[src/rtl/mem_access_unit.sv]
// Byte-serial sequencer between the CPU execute stage and the 4096x8 data memory.
// Word and byte loads/stores go out as one or two byte accesses; all outputs are registered.
module mem_access_unit #(
  parameter int MEM_RD_LAT = 1
) (
  input  logic        clk,
  input  logic        rst_n,
  input  logic        cpu_req,
  input  logic        cpu_we,
  input  logic        cpu_byte,
  input  logic [11:0] cpu_addr,
  input  logic [15:0] cpu_wdata,
  output logic        cpu_busy,
  output logic        cpu_done,
  output logic [15:0] cpu_rdata,
  output logic [11:0] mem_address,
  output logic [7:0]  mem_datain,
  output logic        mem_write_enable,
  input  logic [7:0]  mem_dataout
);

  typedef enum logic [2:0] {IDLE, WR_LO, WR_HI, RD_LO, RD_HI, DONE} state_t;

  localparam logic [2:0] LAT = 3'(MEM_RD_LAT);

  state_t      state, state_nxt;
  logic        op_we, op_we_nxt;
  logic        op_byte, op_byte_nxt;
  logic [11:0] op_addr, op_addr_nxt;
  logic [15:0] op_wdata, op_wdata_nxt;
  logic [7:0]  lo_q, lo_nxt, hi_q, hi_nxt;
  logic [2:0]  cnt, cnt_nxt;
  logic        busy_nxt, done_nxt, we_nxt;
  logic [15:0] rdata_nxt;
  logic [11:0] addr_nxt;
  logic [7:0]  din_nxt;

  // Each state's effect lands on the edge that leaves it, so the memory
  // strobe and the done pulse trail the state register by one cycle.
  always_comb begin
    state_nxt    = state;
    op_we_nxt    = op_we;
    op_byte_nxt  = op_byte;
    op_addr_nxt  = op_addr;
    op_wdata_nxt = op_wdata;
    lo_nxt       = lo_q;
    hi_nxt       = hi_q;
    cnt_nxt      = cnt;
    busy_nxt     = cpu_busy;
    done_nxt     = 1'b0;
    we_nxt       = mem_write_enable;
    rdata_nxt    = cpu_rdata;
    addr_nxt     = mem_address;
    din_nxt      = mem_datain;
    case (state)
      IDLE: begin
        busy_nxt = 1'b0;
        we_nxt   = 1'b0;
        // busy is still high in the done cycle; a request then is dropped
        if (cpu_req && !cpu_busy) begin
          op_we_nxt    = cpu_we;
          op_byte_nxt  = cpu_byte;
          op_addr_nxt  = cpu_addr;
          op_wdata_nxt = cpu_wdata;
          addr_nxt     = cpu_addr;
          busy_nxt     = 1'b1;
          cnt_nxt      = '0;
          state_nxt    = cpu_we ? WR_LO : RD_LO;
        end
      end
      WR_LO: begin
        we_nxt    = 1'b1;
        din_nxt   = op_wdata[7:0];
        state_nxt = op_byte ? DONE : WR_HI;
      end
      WR_HI: begin
        we_nxt    = 1'b1;
        addr_nxt  = op_addr + 12'd1;
        din_nxt   = op_wdata[15:8];
        state_nxt = DONE;
      end
      RD_LO: begin
        we_nxt = 1'b0;
        if (cnt == LAT) begin
          lo_nxt  = mem_dataout;
          cnt_nxt = '0;
          if (op_byte) state_nxt = DONE;
          else begin
            addr_nxt  = op_addr + 12'd1;
            state_nxt = RD_HI;
          end
        end else cnt_nxt = cnt + 3'd1;
      end
      RD_HI: begin
        we_nxt = 1'b0;
        if (cnt == LAT) begin
          hi_nxt    = mem_dataout;
          cnt_nxt   = '0;
          state_nxt = DONE;
        end else cnt_nxt = cnt + 3'd1;
      end
      DONE: begin
        we_nxt   = 1'b0;
        done_nxt = 1'b1;
        if (!op_we) rdata_nxt = op_byte ? {8'h00, lo_q} : {hi_q, lo_q};
        state_nxt = IDLE;
      end
      default: state_nxt = IDLE;
    endcase
  end

  always_ff @(posedge clk or negedge rst_n) begin
    if (!rst_n) begin
      state            <= IDLE;
      op_we            <= 1'b0;
      op_byte          <= 1'b0;
      op_addr          <= '0;
      op_wdata         <= '0;
      lo_q             <= '0;
      hi_q             <= '0;
      cnt              <= '0;
      cpu_busy         <= 1'b0;
      cpu_done         <= 1'b0;
      cpu_rdata        <= '0;
      mem_address      <= '0;
      mem_datain       <= '0;
      mem_write_enable <= 1'b0;
    end else begin
      state            <= state_nxt;
      op_we            <= op_we_nxt;
      op_byte          <= op_byte_nxt;
      op_addr          <= op_addr_nxt;
      op_wdata         <= op_wdata_nxt;
      lo_q             <= lo_nxt;
      hi_q             <= hi_nxt;
      cnt              <= cnt_nxt;
      cpu_busy         <= busy_nxt;
      cpu_done         <= done_nxt;
      cpu_rdata        <= rdata_nxt;
      mem_address      <= addr_nxt;
      mem_datain       <= din_nxt;
      mem_write_enable <= we_nxt;
    end
  end

endmodule

[config.mk]
export PLATFORM = asap7
export DESIGN_NAME = mem_access_unit
export DESIGN_NICKNAME = d
export VERILOG_FILES = /design/src/rtl/mem_access_unit.sv
export SDC_FILE = /design/constraint.sdc
export NUM_CORES = 1
export LEC_CHECK = 0
export BUFFER_PORTS_ARGS = -buffer_cell BUFx2_ASAP7_75t_R
export CAP_MARGIN = 40
export CORE_MARGIN = 2
export CORE_UTILIZATION = 45
export CORNER = BC
export DETAILED_ROUTE_END_ITERATION = 10
export PLACE_DENSITY = 0.76
export SETUP_SLACK_MARGIN = 15.0
export SYNTH_ARGS = -nofsm -noshare
export SYNTH_HDL_FRONTEND = slang
export SYNTH_SLANG_ARGS = --single-unit
[constraint.sdc]
# times in ps, capacitances in fF
create_clock -name clk -period 590 [get_ports clk]
set_clock_uncertainty 10 [all_clocks]
set_input_delay 88.5 -clock clk [delete_from_list [all_inputs] [get_ports clk]]
set_output_delay 88.5 -clock clk [all_outputs]
set_load 3 [all_outputs]
==> flow_summary.json, run 1 <==
{
  "slew_violations": 0,
  "grt_overflow": 0,
  "slowest_stage": "AO221x1",
  "pwr-share-clk_pct": 12.0,
  "route.m3.wl_um": 609,
  "cts_root_buffer": "BUFx4",
  "dieArea_um2": 255.7,
  "drc": 0,
  "clockBufferDepth": 2,
  "grt_pass1_wl_um": 2061,
  "cp_max_fo": 24,
  "cp_cell_sequence": "AND3x1 > AO221x1 > AO21x1 > OA21x2",
  "crit_arrival_ps": 317,
  "portBuffers": 79,
  "clock_latency_ps": 49,
  "maxCapViolCount": 0,
  "end_kind": "flop",
  "wl_m4_um": 111,
  "crit_type": "flop to flop",
  "placedCellCount": 673,
  "htreeDepth": 3,
  "post-dp-hpwl_um": 920.6,
  "setup_viol": 0,
  "p_sw_share_pct": 38.37,
  "p_leak_uw": 0.03530,
  "start_kind": "flop",
  "wl_um": 1270,
  "power_density_nw_per_um2": 16210,
  "synth_top_area_share_pct": 53.31,
  "die_h_um": 15.99,
  "cts_buffers": 9,
  "ioPinCount": 80,
  "syn_area_um2": 64.71,
  "ys_ff_latch": 91,
  "synth_cell_types": 24,
  "ir_worst_vdd_mv": 4.860,
  "fill_cells": 756,
  "grt_max_degree": 58,
  "synth.area.top_cells": "DFFASRHQNx1 (53%), AO21x1 (8.4%), NAND2x1 (5.9%), OA21x2 (5.7%), NOR2x1 (5.0%)",
  "die_x_um": 15.99,
  "area_growth_pct": 19.92,
  "dr.pass1.iters": 4,
  "place_congestion": 0.5524,
  "postRouteAntennaNets": 0,
  "p_int_uw": 775.0,
  "post_cts.repair.setup_buffers": 0,
  "min_period_ps": 290.8,
  "initial_core_util_pct": 46.70,
  "syn-mean-instance-area_um2": 0.1464,
  "synth-main-ff-cell": "DFFASRHQNx1",
  "seq_power_share_pct": 41.0,
  "grt_pass1_vias": 4100,
  "yosys.area.top_type": "DFFASRHQNx1",
  "max_stage_delay_ps": 86,
  "layout-drive-gt1-share_pct": 26.12,
  "status": "finished, final reports clean",
  "clk_pin_slew_worst_paths_ps": 19,
  "final_nets": 641,
  "critPathBufInv": 0,
  "pwr-share-comb_pct": 46.9,
  "fin_setup_tns_ps": 0,
  "viasPerCell": 6.440,
  "yosys_warnings": 1,
  "antenna_cells": 0,
  "clock-sinks": 91,
  "async_reset_ff_share_pct": 100.0,
  "fmax_ghz": 3.439,
  "rows": 43,
  "crit_family": "compound AO/OA/AOI/OAI gates",
  "coreArea_um2": 138.6,
  "postSynthCellCount": 442,
  "tightestPinTransition_ps": 158.6,
  "rsz0062_at_grt": "no",
  "num_vias": 4450,
  "hp-class": "flop to flop",
  "cts_tree": "built",
  "ctsHoldBuffers": 0,
  "final_hold_viol_count": 0,
  "wl_per_cell_um": 1.838,
  "grt.total_usage_pct": 6.061,
  "final_cell_mix": "DFFASRHQNx1 (91), TIEHIx1 (91), BUFx2 (79)",
  "max-slew-margin-rel_pct": 50.44,
  "worstPathRequired_ps": 616,
  "seq_area_frac_synth_pct": 53.31,
  "cts_resized": 0,
  "wl_m2_um": 490,
  "finalCritPeriodShare_pct": 49.29,
  "power_switching_uw": 482.5,
  "drt_iter0_drc": 140,
  "stdcell_count": 691
}
per-stage QoR:
step	hold slack, ps	util [%]	setup slack (ps)	instance area [um^2]	total power (uW)
5_1_grt	29.15	56.00	292.2	77.59	1305
3_3_place_gp	28.08	54.17	310.1	75.06	1102
3_5_place_dp	28.24	54.17	306.5	75.06	1110
2_1_floorplan	26.88	-	368.9	68.64	1013
6_report	27.94	56.00	299.2	77.59	1258
4_1_cts	28.30	55.54	302.3	76.95	1260
power groups by stage:
stage	sequential, uW	clock (uW)	combinational, uW
floorplan	492	0	521
global placement	522	0	580
detailed placement	523	0	588
CTS	516	153	590
global route	524	160	620
finish	516	151	590
layer usage:
| metal | part of all wire, % | GRT usage, % |
|---|---|---|
| M2 | 39 | 13.78 |
| M7 | 0 | 0 |
| M6 | 0 | 0 |
| M5 | 4.6 | 2.630 |
| M4 | 8.7 | 1.946 |
| M3 | 48 | 11.44 |
path summary, 6_finish.rpt:
kind                                from         endpoint  slack [ps]  depth (start not counted)
hold / removal             cpu_rdata[14]    cpu_rdata[14]          28                          1
setup / recovery                state[0]  mem_address[11]         299                          4
min in group asynchronous          rst_n     cpu_rdata[2]          35                          1
max in group asynchronous          rst_n   mem_address[2]         437                          3
hold reg to reg            cpu_rdata[14]    cpu_rdata[14]          28                          1
setup reg to reg                state[0]  mem_address[11]         299                          4
flip-flops by register name, indices dropped and copies added (netlist names):
name and count:
cpu_rdata 16, op_wdata 16, mem_address 12, op_addr 12, hi_q 8, lo_q 8
mem_datain 8, cnt 3, state 3, cpu_busy 1, cpu_done 1, mem_write_enable 1
op_byte 1, op_we 1
Yosys cell counts, types with 3 or more instances:
cell type and instances:
AND2x2 15, BUFx2 21, NAND2x1 44, AND3x1 29, XOR2x2 4, INVx1 45, OR3x1 16, DFFASRHQNx1 91
AO21x1 62, AOI21x1 9, OR4x1 6, OAI21x1 11, BUFx3 3, OA21x2 36, NOR2x1 37
kinds of logic (layout without fill, tap and decap cells):
| group | after synthesis | count (layout) | synth area share [%] |
|---|---|---|---|
| compound gates | 124 | 124 | 18.86 |
| buf+inv | 71 | 144 | 6.129 |
| simple gates | 151 | 151 | 20.64 |
| xor+xnor | 4 | 4 | 0.9914 |
| other cells | 1 | 91 | 0.06760 |
| flops | 91 | 91 | 53.31 |
layout make-up:
| cell class | count | area (um^2) | area share (%) |
|---|---|---|---|
| clock buffers | 13 | 1.677 | 2.161 |
| clock inverters | 3 | 0.2187 | 0.2818 |
| inverters | 46 | 2.027 | 2.612 |
| multi-input cells | 279 | 26.20 | 33.77 |
| flip-flops and latches | 91 | 34.50 | 44.46 |
| well taps | 86 | 2.508 | 3.232 |
| tie cells | 91 | 3.980 | 5.130 |
| repair buffers | 82 | 6.488 | 8.362 |
worst reg2reg max path, stage by stage, from the launching register on:
cell and delay (ps):
DFFASRHQNx1 85, AND3x1 46, AO221x1 87, AO21x1 36, OA21x2 16
Note: power is estimated with default switching activity, not from simulation.
==> run 2: changes to the inputs <==
==> constraint.sdc (replaced) <==
# times in ps, capacitances in fF
create_clock -name clk -period 290 [get_ports clk]
set_clock_uncertainty 10 [all_clocks]
set_input_delay 43.5 -clock clk [delete_from_list [all_inputs] [get_ports clk]]
set_output_delay 43.5 -clock clk [all_outputs]
set_load 3 [all_outputs]
==> run 2 against run 1 <==
  * Clock-buffer cell count is the same
  * Total power grew 110%
  * Sequential share of layout area shrank 1.7 points
  * Worst hold slack lost 22 ps
  * Clock power grew 120%
  * Non-clock buffer count grew 40
  * Maximum frequency grew 22%
  * Register-to-register slack lost 250 ps
  * Critical path depth grew 1
  * Critical path type unchanged
  * Critical endpoint is now mem_address[8]
  * Highest routed layer unchanged
==> flow_summary.json, run 2 (synthesis results as in run 1) <==
{
  "htreeDepth": 3,
  "coreArea_um2": 138.6,
  "pwr-share-clk_pct": 12.8,
  "post-dp-hpwl_um": 943.2,
  "hp-class": "input pin to async pin",
  "clock-sinks": 91,
  "area_growth_pct": 24.56,
  "grt_overflow": 0,
  "grt_max_degree": 55,
  "register_area_um2": 34.50,
  "viasPerCell": 6.269,
  "cts_tree": "built",
  "pwr-share-comb_pct": 47.6,
  "postLayoutCoreUtil_pct": 58.17,
  "cts_root_buffer": "BUFx4",
  "die_h_um": 15.99,
  "seq_power_share_pct": 39.6,
  "worstPathRequired_ps": 326,
  "post_cts.repair.setup_buffers": 0,
  "p_sw_share_pct": 38.35,
  "end_kind": "flop",
  "rsz0062_at_grt": "no",
  "dr.pass1.iters": 4,
  "max-slew-margin-rel_pct": 58.31,
  "wl_per_cell_um": 1.766,
  "status": "finished, final reports clean",
  "grt_pass1_wl_um": 2097,
  "top_regs": "cpu_rdata (16), op_wdata (16)",
  "final_hold_viol_count": 0,
  "die_x_um": 15.99,
  "portBuffers": 79,
  "clockBufferDepth": 2,
  "drt_iter0_drc": 137,
  "drc": 0,
  "grt.total_usage_pct": 6.176,
  "layout-drive-gt1-share_pct": 30.70,
  "stdcell_count": 731,
  "dieArea_um2": 255.7,
  "placedCellCount": 678,
  "final_cell_mix": "BUFx2 (116), DFFASRHQNx1 (91), TIEHIx1 (91)",
  "fmax_ghz": 4.206,
  "clk_pin_slew_worst_paths_ps": 20,
  "power_density_nw_per_um2": 32230,
  "crit_type": "flop to flop",
  "multi_input_area_um2": 26.20,
  "p_leak_uw": 0.03693,
  "hold_slack_ps": 5.828,
  "final_nets": 681,
  "num_vias": 4583,
  "place_congestion": 0.5962,
  "min_period_ps": 237.7,
  "p_int_uw": 1602,
  "power_switching_uw": 996.3,
  "fill_cells": 698,
  "setup_viol": 0,
  "ir_worst_vdd_mv": 11.21,
  "antenna_cells": 0,
  "start_kind": "flop",
  "wl_um": 1291,
  "clock_latency_ps": 48,
  "ioPinCount": 80,
  "crit_arrival_ps": 274,
  "cts_buffers": 9,
  "cp_max_fo": 8,
  "finalCritPeriodShare_pct": 81.98,
  "final_common_cell": "BUFx2",
  "slew_violations": 0,
  "maxCapViolCount": 0,
  "postRouteAntennaNets": 0,
  "tightestPinTransition_ps": 133.4,
  "rows": 43,
  "initial_core_util_pct": 46.70,
  "fin_setup_tns_ps": 0,
  "grt_pass1_vias": 4174
}
[run 2: critical path, cell delays in order (launching register included)]
cell and delay, ps:
DFFASRHQNx1 63, OR5x1 54, OR4x1 39, XOR2x2 21, OR3x1 20, OA211x2 27
[run 2: metal layers]
metal | wire length, um | global-route usage (%) | vias up | part of all wire (%)
M7 | 0 | 0 | - | 0
M1 | - | - | 1758 | -
M4 | 104 | 1.795 | 63 | 8.1
M6 | 0 | 0 | 0 | 0
M5 | 64 | 2.708 | 0 | 5.0
M3 | 623 | 12.10 | 279 | 48
M2 | 498 | 13.65 | 2483 | 39
[run 2: repair_timing]
| action | CTS | global route |
|---|---|---|
| hold buffers | 37 | 0 |
| gates resized for setup | 0 | 0 |
| endpoints found under the hold margin | 45 | 0 |
[run 2: area by class of cell]
| type | count | share of cell area [%] |
|---|---|---|
| inverter | 46 | 2.514 |
| sequential | 91 | 42.80 |
| multi-input combinational | 279 | 32.51 |
| tie | 91 | 4.938 |
| clock inverter | 3 | 0.6151 |
| tap | 86 | 3.111 |
| clock buffer | 13 | 2.225 |
| timing repair buffer | 122 | 11.29 |
[run 2: final timing paths]
kind / startpoint / end / slack [ps] / cells past startpoint
setup / recovery: op_addr[0] / mem_address[8] / 52 / 5
hold / removal: rst_n / mem_address[2] / 6 / 1
setup reg to reg: op_addr[0] / mem_address[8] / 52 / 5
hold reg to reg: cpu_rdata[9] / cpu_rdata[9] / 28 / 1
max in group asynchronous: rst_n / op_wdata[13] / 186 / 2
min in group clk: cpu_wdata[14] / op_wdata[14] / 6 / 3
[run 2: power groups by stage]
stage / sequential (uW) / clock, uW / combinational [uW]
floorplan: 1000 / 0 / 1060
global placement: 1040 / 0 / 1210
detailed placement: 1040 / 0 / 1230
CTS: 1030 / 336 / 1240
global route: 1050 / 350 / 1290
finish: 1030 / 332 / 1240
[run 2: metrics by stage]
| stage | setup slack, ps | cell area [um^2] | total power [uW] |
|---|---|---|---|
| 2_1_floorplan | 68.87 | 68.64 | 2061 |
| 3_3_place_gp | 59.27 | 75.61 | 2249 |
| 3_5_place_dp | 55.17 | 75.61 | 2269 |
| 4_1_cts | 52.38 | 80.60 | 2606 |
| 5_1_grt | 44.94 | 80.60 | 2690 |
| 6_report | 52.26 | 80.60 | 2598 |
==> run 3: changes to the inputs <==
--- a/config.mk
+++ b/config.mk
@@ -5,6 +5,7 @@
 export SDC_FILE = /design/constraint.sdc
 export NUM_CORES = 1
 export LEC_CHECK = 0
+export ABC_AREA = 1
 export BUFFER_PORTS_ARGS = -buffer_cell BUFx2_ASAP7_75t_R
 export CAP_MARGIN = 40
 export CORE_MARGIN = 2
==> constraint.sdc (replaced) <==
# times in ps, capacitances in fF
create_clock -name clk -period 230 [get_ports clk]
set_clock_uncertainty 10 [all_clocks]
set_input_delay 34.5 -clock clk [delete_from_list [all_inputs] [get_ports clk]]
set_output_delay 34.5 -clock clk [all_outputs]
set_load 3 [all_outputs]
==> run 3 against run 2 <==
  * Largest cell class unchanged
  * Sequential cell count stayed put
  * Design area is 11% higher
  * Die area is 6.3% higher
  * Total power is 26% higher
  * Clock-buffer cell count is 3 lower
  * First-iteration DRC count is 7.3% higher
==> flow_summary.json, run 3 <==
{
  "power_density_nw_per_um2": 36770,
  "slowest_stage": "DFFASRHQNx1",
  "die_x_um": 16.49,
  "layout-drive-gt1-share_pct": 31.06,
  "synth_xor_area_share_pct": 0.9144,
  "syn_area_um2": 70.16,
  "grt_overflow": 0,
  "worstPathRequired_ps": 256,
  "place_congestion": 0.5974,
  "status": "finished, final reports clean",
  "die_h_um": 16.49,
  "wl_um": 1510,
  "ys_top_cells_by_count": "DFFASRHQNx1 (91), AO21x1 (82), INVx1 (71)",
  "fin_setup_tns_ps": 0,
  "async_reset_ff_share_pct": 100.0,
  "regToRegStartpoint": "op_addr[0]",
  "top_regs": "cpu_rdata (16), op_wdata (16)",
  "cp_max_fo": 5,
  "yosys.area.top_type": "DFFASRHQNx1",
  "final_hold_viol_count": 0,
  "rows": 45,
  "slew_violations": 0,
  "yosys_warnings": 1,
  "p_leak_uw": 0.04118,
  "postLayoutCoreUtil_pct": 59.16,
  "dieArea_um2": 271.8,
  "synth_simple_gate_area_share_pct": 21.84,
  "initial_core_util_pct": 46.49,
  "setup_viol": 0,
  "start_kind": "flop",
  "drc": 0,
  "finalWorstSetupSlack_ps": 19.51,
  "crit_family": "simple AND/OR/NAND/NOR gates",
  "grt.total_usage_pct": 6.970,
  "place_ws_ps": 22.69,
  "critPathBufInv": 1,
  "grt_pass1_wl_um": 2443,
  "cp_cell_sequence": "NOR2x1 > AND2x2 > NAND2x1 > INVx1 > NAND2x1 > AOI21x1 > OAI21x1",
  "coreArea_um2": 150.9,
  "viasPerCell": 6.319,
  "cp.depth": 7,
  "hp-class": "input pin to async pin",
  "finalCritPeriodShare_pct": 91.52,
  "ir_worst_vdd_mv": 7.156,
  "ioPinCount": 80,
  "drt_iter0_drc": 147,
  "rsz0062_at_grt": "yes",
  "htreeDepth": 3,
  "clock_latency_ps": 50,
  "area_growth_pct": 27.24,
  "cts_buffers": 9,
  "final_cell_mix": "BUFx2 (144), DFFASRHQNx1 (91), TIEHIx1 (91)",
  "cts_root_buffer": "BUFx4",
  "portBuffers": 79,
  "cts_resized": 0,
  "maxCapViolCount": 0,
  "post-dp-hpwl_um": 1123,
  "cpMostUsedCell": "NAND2x1",
  "synth-main-ff-cell": "DFFASRHQNx1",
  "synth.area.top_cells": "DFFASRHQNx1 (49%), AO21x1 (10%), NOR2x1 (7.0%), INVx1 (4.4%), AND3x1 (4.4%)",
  "final_common_cell": "BUFx2",
  "grt_pass1_vias": 4900,
  "synth_cell_types": 30,
  "cts_tree": "built",
  "min_period_ps": 210.5,
  "syn-mean-instance-area_um2": 0.1429,
  "postRouteAntennaNets": 0,
  "max-slew-margin-rel_pct": 61.48,
  "antenna_cells": 0,
  "grt_max_degree": 31,
  "crit_type": "flop to flop",
  "placed_area_um2": 81.71,
  "clockBufferDepth": 2,
  "synth_top_area_share_pct": 49.17,
  "final_nets": 783,
  "synth_compound_area_share_pct": 19.51,
  "max_stage_delay_ps": 57,
  "crit_start": "op_addr[0]",
  "dr.pass1.iters": 3,
  "ys_ff_latch": 91,
  "design_area_um2": 89.27,
  "wl_per_cell_um": 1.804,
  "postSynthCellCount": 491,
  "fmax_ghz": 4.751,
  "seq_area_frac_synth_pct": 49.17,
  "crit_arrival_ps": 237,
  "r2r_cells": 7,
  "num_vias": 5289,
  "synthAdderAreaFrac_pct": 0,
  "clk_pin_slew_worst_paths_ps": 21,
  "end_kind": "flop",
  "power.total_uw": 3283,
  "clock-sinks": 91,
  "yosysMostFrequentCell": "DFFASRHQNx1",
  "synth_comb_area_leader": "simple AND/OR/NAND/NOR gates",
  "tightestPinTransition_ps": 123.2
}
[run 3: logic make-up after synthesis]
family | after synthesis
buffers and inverters | 100
xor gates and xnor gates | 4
AOI/OAI and AO/OA | 138
other | 1
DFF | 91
and+or+nand+nor | 157
[run 3: area by class of cell]
cell class                      instances  area, um^2
Clock buffer                           10       1.094
Sequential cell                        91       34.50
Multi-Input combinational cell        299       29.66
Clock inverter                          6      0.7727
Tap cell                               90       2.624
Timing Repair Buffer                  172       13.06
Tie cell                               91       3.980
Inverter                               78       3.587
Fill cell                             747       61.63
[run 3: worst paths after layout]
path | endpoint | slack, ps
min in group clk | op_wdata[9] | 6
max reg2reg | mem_address[8] | 20
max | mem_address[8] | 20
min | op_addr[2] | 3
max in group asynchronous | cpu_busy | 154
min reg2reg | mem_address[2] | 29
[run 3: what timing repair did]
| action | 4_1_cts | 5_1_grt |
|---|---|---|
| hold endpoints to repair | 75 | 0 |
| hold buffers | 65 | 0 |
| setup buffers | 0 | 11 |
| setup endpoints to repair | 0 | 8 |
[run 3: power by group]
| part | internal [uW] | switching (uW) | leakage (uW) | total [uW] |
|---|---|---|---|---|
| Combinational | 747 | 1040 | 0.0296 | 1780 |
| Clock | 133 | 224 | 0.00127 | 357 |
| Sequential | 958 | 183 | 0.0103 | 1140 |
[run 3: layer usage]
metal | track usage [%] | up-vias | wire, um
M1 | - | 1979 | -
M2 | 15.38 | 2895 | 550
M3 | 13.53 | 366 | 717
M4 | 2.788 | 49 | 188
M5 | 2.409 | 0 | 54
M6 | 0 | 0 | 0
M7 | 0 | - | 0
[run 3: worst reg2reg max path, delay by kind of cell, from the launching register on]
family	cells	stage delay [ps]
buffers and inverters	1	20
AND/OR/NAND/NOR	4	89
flip-flops	1	57
AO/OA/AOI/OAI	2	21
[run 3: through the flow]
stage          instances  hold slack (ps)
2_1_floorplan        581            7.597
3_3_place_gp         745            28.35
3_5_place_dp         745            28.08
4_1_cts              826            3.976
5_1_grt              837            2.949
6_report             837            2.730
